`src/rtl/accum_cpu_param.sv`:
```
// accum_cpu_param: parametrised single-cycle accumulator CPU.
// Program and data memories are flop arrays loaded through the 2-bit mode port;
// in RUNPROG mode one instruction {opcode[3:0], a[ADDR_W-1:0]} executes per clock.
// Optional feature macro: ACCUM_CPU_MAC_EN builds the opcode-5 multiply-accumulate
// (acc + D*ext_in); without it opcode 5 is a NOP and ext_in is ignored.
module accum_cpu_param #(
  parameter int DATA_W = 4,
  parameter int ADDR_W = 4
) (
  input  logic                clock,
  input  logic                reset,
  input  logic [1:0]          mode,
  input  logic [4+ADDR_W-1:0] prog_in,
  input  logic [DATA_W-1:0]   data_in,
  input  logic [DATA_W-1:0]   ext_in,
  input  logic                jump_cond,
  output logic [DATA_W-1:0]   acc,
  output logic [ADDR_W-1:0]   pc,
  output logic                zero,
  output logic                carry,
  output logic                halted
);

  localparam int INSTR_W = 4 + ADDR_W;
  localparam int DEPTH   = 2 ** ADDR_W;

  localparam logic [1:0] MODE_LOADPROG = 2'd0;
  localparam logic [1:0] MODE_LOADDATA = 2'd1;
  localparam logic [1:0] MODE_SETRUNPT = 2'd2;

  localparam logic [3:0] OP_LOAD  = 4'h0;
  localparam logic [3:0] OP_STORE = 4'h1;
  localparam logic [3:0] OP_ADD   = 4'h2;
  localparam logic [3:0] OP_MUL   = 4'h3;
  localparam logic [3:0] OP_SUB   = 4'h6;
  localparam logic [3:0] OP_SHL   = 4'h7;
  localparam logic [3:0] OP_SHR   = 4'h8;
  localparam logic [3:0] OP_JMPIF = 4'h9;
  localparam logic [3:0] OP_JZ    = 4'hA;
  localparam logic [3:0] OP_HALT  = 4'hB;

  localparam logic [ADDR_W-1:0] A_ONE  = {{(ADDR_W-1){1'b0}}, 1'b1};
  localparam logic [DATA_W:0]   SH_LIM = (DATA_W+1)'(DATA_W);

  logic [INSTR_W-1:0] prog [DEPTH];
  logic [DATA_W-1:0]  data [DEPTH];

  logic [INSTR_W-1:0]  instr;
  logic [3:0]          op;
  logic [ADDR_W-1:0]   op_a;
  logic [DATA_W-1:0]   d_rd;
  logic [ADDR_W-1:0]   pc_inc;
  logic [DATA_W:0]     add_sum;
  logic [DATA_W:0]     sub_diff;
  logic [2*DATA_W-1:0] mul_prod;

  logic [DATA_W-1:0]   acc_nx;
  logic [ADDR_W-1:0]   pc_nx;
  logic                carry_nx;
  logic                halt_nx;
  logic                upd_z;
  logic                st_en;

  // Shifts by DATA_W or more clear the word instead of relying on operator semantics.
  function automatic logic [DATA_W-1:0] shift_word(input logic [DATA_W-1:0] v,
                                                   input logic [DATA_W-1:0] amt,
                                                   input logic              left);
    if ({1'b0, amt} >= SH_LIM) return '0;
    return left ? (v << amt) : (v >> amt);
  endfunction

  assign instr    = prog[pc];
  assign op       = instr[INSTR_W-1:ADDR_W];
  assign op_a     = instr[ADDR_W-1:0];
  assign d_rd     = data[op_a];
  assign pc_inc   = pc + A_ONE;
  assign add_sum  = {1'b0, acc} + {1'b0, d_rd};
  assign sub_diff = {1'b0, acc} - {1'b0, d_rd};
  assign mul_prod = {{DATA_W{1'b0}}, acc} * {{DATA_W{1'b0}}, d_rd};

`ifdef ACCUM_CPU_MAC_EN
  logic [2*DATA_W-1:0] mac_prod;
  logic [DATA_W:0]     mac_sum;
  assign mac_prod = {{DATA_W{1'b0}}, d_rd} * {{DATA_W{1'b0}}, ext_in};
  assign mac_sum  = {1'b0, acc} + {1'b0, mac_prod[DATA_W-1:0]};
`else
  logic unused_ext;
  assign unused_ext = ^ext_in;
`endif

  // Decode/execute: next architectural state for the instruction at pc.
  always_comb begin
    acc_nx   = acc;
    pc_nx    = pc_inc;
    carry_nx = carry;
    halt_nx  = halted;
    upd_z    = 1'b0;
    st_en    = 1'b0;
    case (op)
      OP_LOAD:  begin acc_nx = d_rd; upd_z = 1'b1; end
      OP_STORE: st_en = 1'b1;
      OP_ADD:   begin acc_nx = add_sum[DATA_W-1:0]; carry_nx = add_sum[DATA_W]; upd_z = 1'b1; end
      OP_MUL:   begin
        acc_nx   = mul_prod[DATA_W-1:0];
        carry_nx = |mul_prod[2*DATA_W-1:DATA_W];
        upd_z    = 1'b1;
      end
`ifdef ACCUM_CPU_MAC_EN
      4'h5:     begin
        acc_nx   = mac_sum[DATA_W-1:0];
        carry_nx = mac_sum[DATA_W] | (|mac_prod[2*DATA_W-1:DATA_W]);
        upd_z    = 1'b1;
      end
`endif
      OP_SUB:   begin acc_nx = sub_diff[DATA_W-1:0]; carry_nx = sub_diff[DATA_W]; upd_z = 1'b1; end
      OP_SHL:   begin acc_nx = shift_word(acc, d_rd, 1'b1); upd_z = 1'b1; end
      OP_SHR:   begin acc_nx = shift_word(acc, d_rd, 1'b0); upd_z = 1'b1; end
      OP_JMPIF: if (jump_cond) pc_nx = op_a;
      OP_JZ:    if (zero) pc_nx = op_a;
      OP_HALT:  begin halt_nx = 1'b1; pc_nx = pc; end
      default:  ;
    endcase
  end

  // Mode-driven state update; reset clears registers and both memories.
  always_ff @(posedge clock or negedge reset) begin
    if (!reset) begin
      pc     <= '0;
      acc    <= '0;
      zero   <= 1'b0;
      carry  <= 1'b0;
      halted <= 1'b0;
      for (int i = 0; i < DEPTH; i++) begin
        prog[i] <= '0;
        data[i] <= '0;
      end
    end else begin
      case (mode)
        MODE_LOADPROG: begin
          prog[pc] <= prog_in;
          pc       <= pc_inc;
        end
        MODE_LOADDATA: begin
          data[pc] <= data_in;
          pc       <= pc_inc;
        end
        MODE_SETRUNPT: begin
          pc     <= prog_in[ADDR_W-1:0];
          acc    <= '0;
          zero   <= 1'b0;
          carry  <= 1'b0;
          halted <= 1'b0;
        end
        default: begin
          if (!halted) begin
            acc    <= acc_nx;
            pc     <= pc_nx;
            carry  <= carry_nx;
            halted <= halt_nx;
            if (upd_z) zero <= (acc_nx == '0);
            if (st_en) data[op_a] <= acc;
          end
        end
      endcase
    end
  end

endmodule

```
`config.mk`:
```
export PLATFORM = ihp-sg13g2
export DESIGN_NAME = accum_cpu_param
export DESIGN_NICKNAME = d
export VERILOG_FILES = /design/src/rtl/accum_cpu_param.sv
export SDC_FILE = /design/constraint.sdc
export NUM_CORES = 1
export LEC_CHECK = 0
export BUFFER_PORTS_ARGS = -buffer_cell sg13g2_buf_2
export CAP_MARGIN = 20
export CORE_MARGIN = 20
export CORE_UTILIZATION = 63
export CTS_BUF_LIST = sg13g2_buf_8 sg13g2_buf_16
export DETAILED_ROUTE_END_ITERATION = 10
export MAX_ROUTING_LAYER = Metal4
export PLACE_DENSITY = 0.83
export SLEW_MARGIN = 0
export SYNTH_ARGS = -nofsm -noshare
export SYNTH_HDL_FRONTEND = slang
export SYNTH_SLANG_ARGS = --single-unit
```
`constraint.sdc`:
```
create_clock -name clock -period 5 [get_ports clock]
set_clock_uncertainty 0.05 [all_clocks]
set_input_delay 0.5 -clock clock [delete_from_list [all_inputs] [get_ports clock]]
set_output_delay 0.5 -clock clock [all_outputs]
set_load 0.005 [all_outputs]
```
==> summary.txt, run 1 <==
Pwr
  – Comb power frac: 0.401
  – Sw Ratio: 0.305
  – Worst vdd ir: 0.00504 V
  – Cell-internal power: 5.61 mW
  – P_leak: 786 nW
  – Clock share of power: 0.172
  – Sw Pwr: 2.46 mW
  – PwrDens: 366 mW/mm²
  – Sequential power share: 0.427

Logic synthesis
  – Synth area leader: dfrbpq_1
  – Sequential area share after synthesis: 0.484
  – Yosys cell types: 37
  – Synthesis Warnings: 1
  – Top-count cell post-synth: dfrbpq_1
  – Syn Area/Cell: 19.4 µm²
  – Post-synthesis register bit count: 203
  – Top FF cell, synth: dfrbpq_1
  – Leading post-synthesis cells by cell area: dfrbpq_1, mux2_1, mux4_1
  – Synth Net Count: 1,077
  – Post-synth top cells: dfrbpq_1, mux2_1, nand2_1
  – Synth Cell Area: 0.0205 mm²
  – Synth top area share: 0.484
  – Gate count of the mapped netlist: 1,056

Clocking
  – TritonCTS clock tree: built
  – Setup bufs post-CTS: 0
  – CTS Buf Count: 31
  – TritonCTS Sinks: 203
  – Root buf cell: buf_8
  – Post-CTS Hold Buffers: 0
  – Worst-path clk slew: 30 ps
  – Post-cts sizing count: 0
  – Clock latency on the worst-skew pair: 300 ps
  – CTS H-tree depth: 2
  – CTS Buffer Depth: 3

Finish
  – Layout filler cell count: 1,334
  – ANT cells: 0
  – Flip-flop and latch area: 0.00994 mm²
  – Fraction of layout cells with a size suffix above 1: 0.0666
  – Area of the multi-input gates: 0.00932 mm²
  – Design area: 0.0221 mm²
  – Fin util: 0.690
  – Final net count: 1,161
  – Area growth from synthesis to layout: 7.44%
  – Final std cells w/o fill: 1,141

Placement
  – DP Cell Count: 1,107
  – Detail Placement HPWL: 30,200 µm
  – Port bufs: 27
  – Placed inst area: 0.0206 mm²
  – RePlAce Congestion: 0.631
  – Setup WS pre-CTS: 1400 ps

Global routing
  – Largest net degree at the start of global routing: 9
  – First-pass GRT wire length: 63,000 µm
  – Initial antenna violation count: 0
  – Gr ovfl total: 0
  – Tot GR Track Use: 0.152
  – Vias in the first global route: 8,751

Timing
  – Slew Viols, Final: 0
  – Setup TNS: 0 ps
  – RSZ-0062 raised after global routing: false
  – Final setup viols: 0
  – Pins over their fanout limit: 0
  – Tightest Pin Transition: 1420 ps
  – Final min period: 3680 ps
  – Slew Limit Headroom: 0.432
  – Setup ws final: 1320 ps
  – Max frequency: 271 MHz
  – Period utilisation layout: 0.737
  – Hold Vio Cnt, Final: 0

Die
  – Core area: 0.0320 mm²
  – Die Area: 0.0486 mm²
  – # Taps: 0
  – Die X: 221 µm
  – Die height: 221 µm
  – Number of core rows: 47
  – Ports: 32
  – Starting Density: 0.642

Detailed routing
  – WL Metal3: 17,000 µm
  – TritonRoute pass-1 iters: 5
  – Post-Route WL: 40,700 µm
  – WL Metal2: 20,900 µm
  – DR vias: 8,860
  – Metal4 Wirelength: 2880 µm
  – Vias per std cell: 7.77
  – DR iter-0 viols: 603
  – Drt drc: 0
  – ANT nets after route: 0
  – Post-DR wirelength/cell: 35.7 µm

Setup path
  – Critical R2R Launch: pc[0]$_DFFE_PN0P_
  – Crit-path cells: buf_1, buf_1, mux4_1, a22oi_1, nand2_2, buf_1, nor2_2, a22oi_1, and2_1, buf_1, a21o_1, a221oi_1, a21oi_1, or4_1, nor4_2, a21o_1
  – Slowest stage delay, CP: 370 ps
  – Flop-to-flop setup slack: 1320 ps
  – Critical Path Fanout Max: 8
  – Crit-path most repeated cell: buf_1
  – Setup crit start: pc[0]$_DFFE_PN0P_
  – Crit path kind: reg -> reg
  – CP Data Arrival Time: 3810 ps
  – Worst path bufs/invs: 4
  – WP data required: 5130 ps
  – Cell family with most CP delay: buffers and inverters
  – Worst setup EP type: flop
  – Startpoint types: flop
  – CP max-delay cell: buf_1

Min path
  – Hold Crit Class: reg -> reg
  – HP Start: data[33]$_DFFE_PN0P_

Outcome
  – Status: finished, final reports clean

Job
  – Max-cap violations: 0
routing by layer:
metal | vias up | track usage | part of all wire
Metal5 | - | - | 0
Metal3 | 471 | 0.160 | 0.42
Metal2 | 4210 | 0.290 | 0.51
Metal1 | 4179 | - | -
Metal4 | 0 | 0.00429 | 0.071
placed cells by master, fill, tap and decap left out, types with 3 or more instances in the layout:
cell type	instances
dfrbpq_1	203
mux2_1	135
nand2_1	118
buf_1	116
nor2_1	85
a22oi_1	58
o21ai_1	56
mux4_1	51
inv_1	43
a221oi_1	32
a21oi_1	32
buf_16	29
buf_2	29
nor3_1	28
and2_1	17
nand2b_1	14
nand3_1	14
a21o_1	14
nor2b_1	9
or2_1	7
xnor2_1	7
nand3b_1	6
nor4_1	5
buf_8	5
and3_1	4
nor2_2	4
xor2_1	4
nand4_1	4
nand2_2	3
cell families after synthesis:
group,Yosys count,share of synthesized area
muxes,186,0.214
and+or+nand+nor,324,0.130
buffers and inverters,138,0.0615
AOI/OAI and AO/OA,194,0.102
DFF,203,0.484
xor gates and xnor gates,11,0.00778
stage by stage:
step,total power [mW],hold slack [ps]
after floorplan,6.02,210
after global placement,6.49,219
after detailed placement,6.60,224
after CTS,8.00,231
after global routing,8.38,254
final,8.07,231
worst paths after layout:
path | end | cells past startpoint
max | zero$_DFFE_PN0P_ | 16
min | data[33]$_DFFE_PN0P_ | 2
max reg2reg | zero$_DFFE_PN0P_ | 16
min reg2reg | data[33]$_DFFE_PN0P_ | 2
max in group asynchronous | data[22]$_DFFE_PN0P_ | 6
min in group asynchronous | prog[13]$_DFFE_PN0P_ | 2
sequential cells by signal (all words and copies together), names as in the netlist:
signal / cells
acc: 4
prog: 128
zero: 1
carry: 1
halted: 1
pc: 4
data: 64
tightest hold or removal path: stages, from the launching register on:
cell      delay [ps]
dfrbpq_1         180
nand2_1           30
nand2_1           40
power by group through the flow:
| stage | combinational, mW | clock [mW] | sequential [mW] |
|---|---|---|---|
| floorplan | 2.68 | 0 | 3.34 |
| global placement | 3.07 | 0 | 3.42 |
| detailed placement | 3.15 | 0 | 3.45 |
| CTS | 3.18 | 1.38 | 3.45 |
| global route | 3.45 | 1.43 | 3.49 |
| finish | 3.24 | 1.39 | 3.45 |
area by class of cell:
cell class | instances | area share
inverters | 44 | 0.0114
multi-input cells | 715 | 0.423
flip-flops and latches | 203 | 0.451
repair buffers | 145 | 0.0501
clock buffers | 34 | 0.0650
Note: power is estimated with default switching activity, not from simulation.
==> run 2, diff against run 1 <==
--- a/config.mk
+++ b/config.mk
@@ -5,14 +5,15 @@
 export SDC_FILE = /design/constraint.sdc
 export NUM_CORES = 1
 export LEC_CHECK = 0
+export ABC_AREA = 1
 export BUFFER_PORTS_ARGS = -buffer_cell sg13g2_buf_2
 export CAP_MARGIN = 20
 export CORE_MARGIN = 20
-export CORE_UTILIZATION = 63
+export CORE_UTILIZATION = 62
 export CTS_BUF_LIST = sg13g2_buf_8 sg13g2_buf_16
 export DETAILED_ROUTE_END_ITERATION = 10
 export MAX_ROUTING_LAYER = Metal4
-export PLACE_DENSITY = 0.83
+export PLACE_DENSITY = 0.82
 export SLEW_MARGIN = 0
 export SYNTH_ARGS = -nofsm -noshare
 export SYNTH_HDL_FRONTEND = slang
==> constraint.sdc (replaced) <==
create_clock -name clock -period 3.5 [get_ports clock]
set_clock_uncertainty 0.05 [all_clocks]
set_input_delay 0.35 -clock clock [delete_from_list [all_inputs] [get_ports clock]]
set_output_delay 0.35 -clock clock [all_outputs]
set_load 0.005 [all_outputs]
==> run 2 against run 1 <==
  * Synthesized cell count grew 34%
  * Critical path depth grew 7
  * Cell count grew 35%
  * Sequential cell count is the same
  * Register-to-register slack lost 1100 ps
  * Combinational power shrank 16%
  * Fmax grew 13%
  * Die area grew 2.0%
  * Via count grew 21%
  * Routed wire length grew 5.5%
==> summary.txt, run 2 <==
Outcome
  – Status: finished, final reports clean

Timing
  – Max frequency: 308 MHz
  – RSZ-0062 raised after global routing: false
  – Tightest Pin Transition: 466 ps
  – Final setup viols: 0
  – Slew Viols, Final: 0
  – Hold Vio Cnt, Final: 0
  – Slew Limit Headroom: 0.814
  – Setup ws final: 250 ps
  – Setup TNS: 0 ps
  – Pins over their fanout limit: 0
  – Final min period: 3250 ps
  – Period utilisation layout: 0.928

Global routing
  – Initial antenna violation count: 0
  – Largest net degree at the start of global routing: 9
  – Gr ovfl total: 0
  – Tot GR Track Use: 0.158
  – First-pass GRT wire length: 67,300 µm
  – Metal2 GRT Util: 0.293
  – Gr busiest metal: Metal2
  – Metal4 Usage GRT: 0.00912
  – Global Route Metal3 Usage: 0.168
  – Vias in the first global route: 10,300

Min path
  – Hold Crit Class: in -> reg

Die
  – Die height: 223 µm
  – # Taps: 0
  – Ports: 32
  – Die X: 223 µm
  – Core area: 0.0324 mm²
  – Number of core rows: 47
  – Die Area: 0.0496 mm²
  – Starting Density: 0.639

Clocking
  – Root buf cell: buf_8
  – CTS Buf Count: 31
  – Clock latency on the worst-skew pair: 300 ps
  – Post-cts sizing count: 0
  – TritonCTS Sinks: 203
  – Setup bufs post-CTS: 0
  – Worst-path clk slew: 30 ps
  – Post-CTS Hold Buffers: 0
  – TritonCTS clock tree: built
  – CTS Buffer Depth: 3
  – CTS H-tree depth: 2

Detailed routing
  – Drt drc: 0
  – Post-DR wirelength/cell: 27.9 µm
  – Metal4 Wirelength: 3620 µm
  – WL Metal2: 21,500 µm
  – Vias per std cell: 6.97
  – WL Metal3: 17,800 µm
  – Post-Route WL: 42,900 µm
  – TritonRoute pass-1 iters: 5
  – DR vias: 10,700
  – ANT nets after route: 0
  – DR iter-0 viols: 721

Setup path
  – CP max-delay cell: dfrbpq_1
  – CP Data Arrival Time: 3380 ps
  – Worst path bufs/invs: 4
  – Flop-to-flop setup slack: 250 ps
  – Slowest stage delay, CP: 350 ps
  – Critical Path Fanout Max: 8
  – Crit-path cells: buf_2, nor2_2, buf_1, a22oi_1, nand2_1, a22oi_1, nand2_2, inv_1, nor2_1, inv_1, a21oi_1, nor2_1, nand2_1, nand2_1, nand2b_2, nand2_2, o21ai_1, nand2b_1, nand3_1, nor2b_2, nand2_1, nand2_2, nand2_2
  – WP data required: 3630 ps
  – Cell family with most CP delay: simple AND/OR/NAND/NOR gates
  – Startpoint types: flop
  – Worst setup EP type: flop
  – Crit path kind: reg -> reg

Placement
  – RePlAce Congestion: 0.646
  – Placed inst area: 0.0210 mm²
  – DP Cell Count: 1,505
  – Setup WS pre-CTS: 392 ps
  – Detail Placement HPWL: 32,300 µm
  – Port bufs: 27

Logic synthesis
  – Synthesis Warnings: 1
  – Top FF cell, synth: dfrbpq_1
  – Gate count of the mapped netlist: 1,416
  – Synth Cell Area: 0.0207 mm²
  – Synth Net Count: 1,437
  – Post-synth top cells: nand2_1, dfrbpq_1, o21ai_1
  – Top-count cell post-synth: nand2_1
  – Synth top area share: 0.481
  – Synth area leader: dfrbpq_1
  – Leading post-synthesis cells by cell area: dfrbpq_1, nand2_1, o21ai_1
  – Syn Area/Cell: 14.6 µm²
  – Sequential area share after synthesis: 0.481
  – Post-synthesis register bit count: 203
  – Yosys cell types: 34

Finish
  – Most frequent cells in the layout: nand2_1, dfrbpq_1, o21ai_1
  – Max FFs per register: 128
  – ANT cells: 0
  – Flip-flop and latch area: 0.00994 mm²
  – Final net count: 1,559
  – Leading registers by flop count: prog (128), data (64)
  – Layout filler cell count: 1,550
  – Area growth from synthesis to layout: 8.13%
  – Fraction of layout cells with a size suffix above 1: 0.101
  – Design area: 0.0224 mm²
  – Area of the multi-input gates: 0.00918 mm²
  – Most flops, register: prog
  – Commonest non-fill, non-tap cell in the layout: nand2_1
  – Final std cells w/o fill: 1,539

Job
  – Max-cap violations: 0

Pwr
  – Worst vdd ir: 0.0162 V
  – PwrDens: 414 mW/mm²
  – P_leak: 760 nW
  – Pwr Total: 9.26 mW
## run 2: logic make-up (layout without fill, tap and decap cells)
family          count (synthesis)  count (layout)  share of synthesized area
xor+xnor                        6               6                    0.00421
simple gates                  625             625                      0.243
buf+inv                       167             290                     0.0764
flops                         203             203                      0.481
compound gates                415             415                      0.196
## run 2: worst min-delay path, cell delays in order
cell     delay (ps)
buf_2            70
inv_1            60
o21ai_1          70
## run 2: cell type report
class	count	area share
timing repair buffer	172	0.0584
sequential	203	0.444
clock buffer	34	0.0640
inverter	84	0.0234
multi-input combinational	1046	0.410
## run 2: metal layers
metal,share of wire,vias up
Metal2,0.50,4964
Metal1,-,5211
Metal5,0,-
Metal3,0.42,557
Metal4,0.084,0
## run 2: worst paths after layout
| path | startpoint | endpoint | cells past startpoint |
|---|---|---|---|
| min in group asynchronous | reset | prog[122]$_DFFE_PN0P_ | 1 |
| hold reg to reg | prog[84]$_DFFE_PN0P_ | prog[84]$_DFFE_PN0P_ | 2 |
| setup / recovery | pc[0]$_DFFE_PN0P_ | acc[3]$_DFFE_PN0P_ | 23 |
| hold / removal | prog_in[0] | prog[0]$_DFFE_PN0P_ | 3 |
| max in group asynchronous | reset | data[61]$_DFFE_PN0P_ | 5 |
| setup reg to reg | pc[0]$_DFFE_PN0P_ | acc[3]$_DFFE_PN0P_ | 23 |
## run 2: stage by stage
| step | hold WS, ps | utilization |
|---|---|---|
| 2_1_floorplan | 216 | - |
| 3_3_place_gp | 226 | 0.647 |
| 3_5_place_dp | 231 | 0.647 |
| 4_1_cts | 216 | 0.691 |
| 5_1_grt | 222 | 0.691 |
| 6_report | 236 | 0.691 |
## run 2: report_power, final
group | internal (mW) | total, mW | switching, mW
clock network | 1.30 | 1.98 | 0.679
registers | 4.24 | 4.55 | 0.312
logic | 0.844 | 2.72 | 1.88
==> run 3, diff against run 2 <==
--- a/config.mk
+++ b/config.mk
@@ -5,7 +5,6 @@
 export SDC_FILE = /design/constraint.sdc
 export NUM_CORES = 1
 export LEC_CHECK = 0
-export ABC_AREA = 1
 export BUFFER_PORTS_ARGS = -buffer_cell sg13g2_buf_2
 export CAP_MARGIN = 20
 export CORE_MARGIN = 20
@@ -18,3 +17,4 @@
 export SYNTH_ARGS = -nofsm -noshare
 export SYNTH_HDL_FRONTEND = slang
 export SYNTH_SLANG_ARGS = --single-unit
+export TNS_END_PERCENT = 10
==> run 3 against run 2 <==
  * Clock-buffer cell count unchanged
  * Non-clock buffer count down 7
  * Final area shrank 0.48%
  * Routed wire length decreased by 5.7%
==> summary.txt, run 3 (same netlist as run 1, synthesis figures left out) <==
Outcome
  – Status: finished, final reports clean

Pwr
  – Sw Ratio: 0.304
  – Comb power frac: 0.408
  – Pwr Total: 11.7 mW
  – Worst vdd ir: 0.00704 V
  – Sw Pwr: 3.55 mW
  – PwrDens: 524 mW/mm²
  – Sequential power share: 0.423
  – Clock share of power: 0.169
  – Cell-internal power: 8.13 mW
  – P_leak: 796 nW

Detailed routing
  – TritonRoute pass-1 iters: 5
  – Post-DR wirelength/cell: 34.9 µm
  – Vias per std cell: 7.61
  – ANT nets after route: 0
  – DR iter-0 viols: 654
  – DR vias: 8,840
  – Drt drc: 0
  – Post-Route WL: 40,500 µm

Min path
  – Hold Crit Class: in -> reg
  – Hold Path Depth: 3

Finish
  – Area growth from synthesis to layout: 8.50%
  – Final net count: 1,181
  – Layout filler cell count: 1,330
  – Most frequent cells in the layout: dfrbpq_1, mux2_1, buf_1
  – Commonest non-fill, non-tap cell in the layout: dfrbpq_1
  – Final std cells w/o fill: 1,161
  – ANT cells: 0
  – Fin util: 0.691
  – Leading registers by flop count: prog (128), data (64)
  – Max FFs per register: 128
  – Most flops, register: prog
  – Fraction of layout cells with a size suffix above 1: 0.0758

Clocking
  – CTS H-tree depth: 2
  – Post-cts sizing count: 0
  – Worst-path clk slew: 30 ps
  – Clock latency on the worst-skew pair: 300 ps
  – TritonCTS clock tree: built
  – CTS Buffer Depth: 3
  – TritonCTS Sinks: 203
  – CTS Buf Count: 31
  – Root buf cell: buf_8

Timing
  – Final min period: 3190 ps
  – Setup ws final: 311 ps
  – Setup TNS: 0 ps
  – Pins over their fanout limit: 0
  – Tightest Pin Transition: 525 ps
  – Final setup viols: 0
  – Slew Limit Headroom: 0.791
  – Period utilisation layout: 0.911
  – Max frequency: 314 MHz
  – Slew Viols, Final: 0
  – RSZ-0062 raised after global routing: false
  – Hold Vio Cnt, Final: 0

Global routing
  – Tot GR Track Use: 0.150
  – Gr ovfl total: 0
  – First-pass GRT wire length: 62,600 µm
  – Largest net degree at the start of global routing: 9
  – Vias in the first global route: 8,622
  – Initial antenna violation count: 0

Placement
  – Setup WS pre-CTS: 227 ps
  – RePlAce Congestion: 0.646
  – Port bufs: 27
  – DP Cell Count: 1,119
  – Detail Placement HPWL: 30,400 µm

Setup path
  – Slowest stage delay, CP: 330 ps
  – WP data required: 3640 ps
  – Worst setup EP type: flop
  – Crit path kind: reg -> reg
  – CP max-delay cell: mux2_1
  – Critical Path Fanout Max: 8
  – CP Data Arrival Time: 3330 ps
  – Register-to-Register Path Depth: 15
  – Startpoint types: flop
  – Crit-path cells: buf_1, buf_2, mux4_1, mux2_1, buf_4, mux4_1, a22oi_1, and2_1, xnor2_1, buf_1, a21oi_1, a22oi_1, nand4_1, nor4_2, a21o_1

Die
  – Number of core rows: 47
  – # Taps: 0
  – Die height: 222 µm
  – Starting Density: 0.637
  – Die X: 222 µm
  – Core area: 0.0322 mm²
  – Die Area: 0.0493 mm²
  – Ports: 32

Job
  – Max-cap violations: 0
[run 3: area by class of cell]
cell class              count  area, µm²  share of cell area
clock buffers              34       1430              0.0643
multi-input cells         715       9320               0.419
repair buffers            165       1320              0.0594
flip-flops and latches    203       9940               0.446
inverters                  44        252              0.0113
[run 3: path summary, 6_finish.rpt]
path | startpoint | to | slack, ps
hold reg to reg | data[32]$_DFFE_PN0P_ | data[32]$_DFFE_PN0P_ | 230
setup / recovery | pc[1]$_DFFE_PN0P_ | zero$_DFFE_PN0P_ | 310
setup reg to reg | pc[1]$_DFFE_PN0P_ | zero$_DFFE_PN0P_ | 310
min in group asynchronous | reset | prog[117]$_DFFE_PN0P_ | 410
max in group asynchronous | reset | data[22]$_DFFE_PN0P_ | 2200
hold / removal | data_in[0] | data[44]$_DFFE_PN0P_ | 210
[run 3: what timing repair did]
item / 4_1_cts / 5_1_grt
hold endpoints to repair: 0 / 0
endpoints found under the setup margin: 0 / 2
hold buffers: 0 / 0
setup buffers: 0 / 8
[run 3: worst max-delay path: cells and delay by family (launching register included)]
family                    cells  cell delay (ps)
AOI/OAI and AO/OA             4              490
xor gates and xnor gates      1              150
buffers and inverters         4              780
DFF                           1              300
muxes                         3              650
and+or+nand+nor               3              630
[run 3: layer usage]
layer	up-vias	wire length, µm	global-route usage	share of wire
Metal3	410	17000	0.160	0.42
Metal5	-	0	-	0
Metal1	4209	-	-	-
Metal2	4221	20900	0.284	0.52
Metal4	0	2600	0.00234	0.064
[run 3: power by group through the flow]
stage | clock (mW) | sequential, mW | combinational [mW]
global placement | 0 | 4.91 | 4.49
finish | 1.97 | 4.94 | 4.77
detailed placement | 0 | 4.96 | 4.58
global route | 2.06 | 5.01 | 5.09
floorplan | 0 | 4.77 | 3.83
CTS | 1.97 | 4.94 | 4.63
[run 3: through the flow]
step / cell area [µm²] / hold slack, ps
floorplan: 20500 / 210
global placement: 20800 / 218
detailed placement: 20800 / 226
CTS: 22200 / 196
global route: 22300 / 195
finish: 22300 / 210
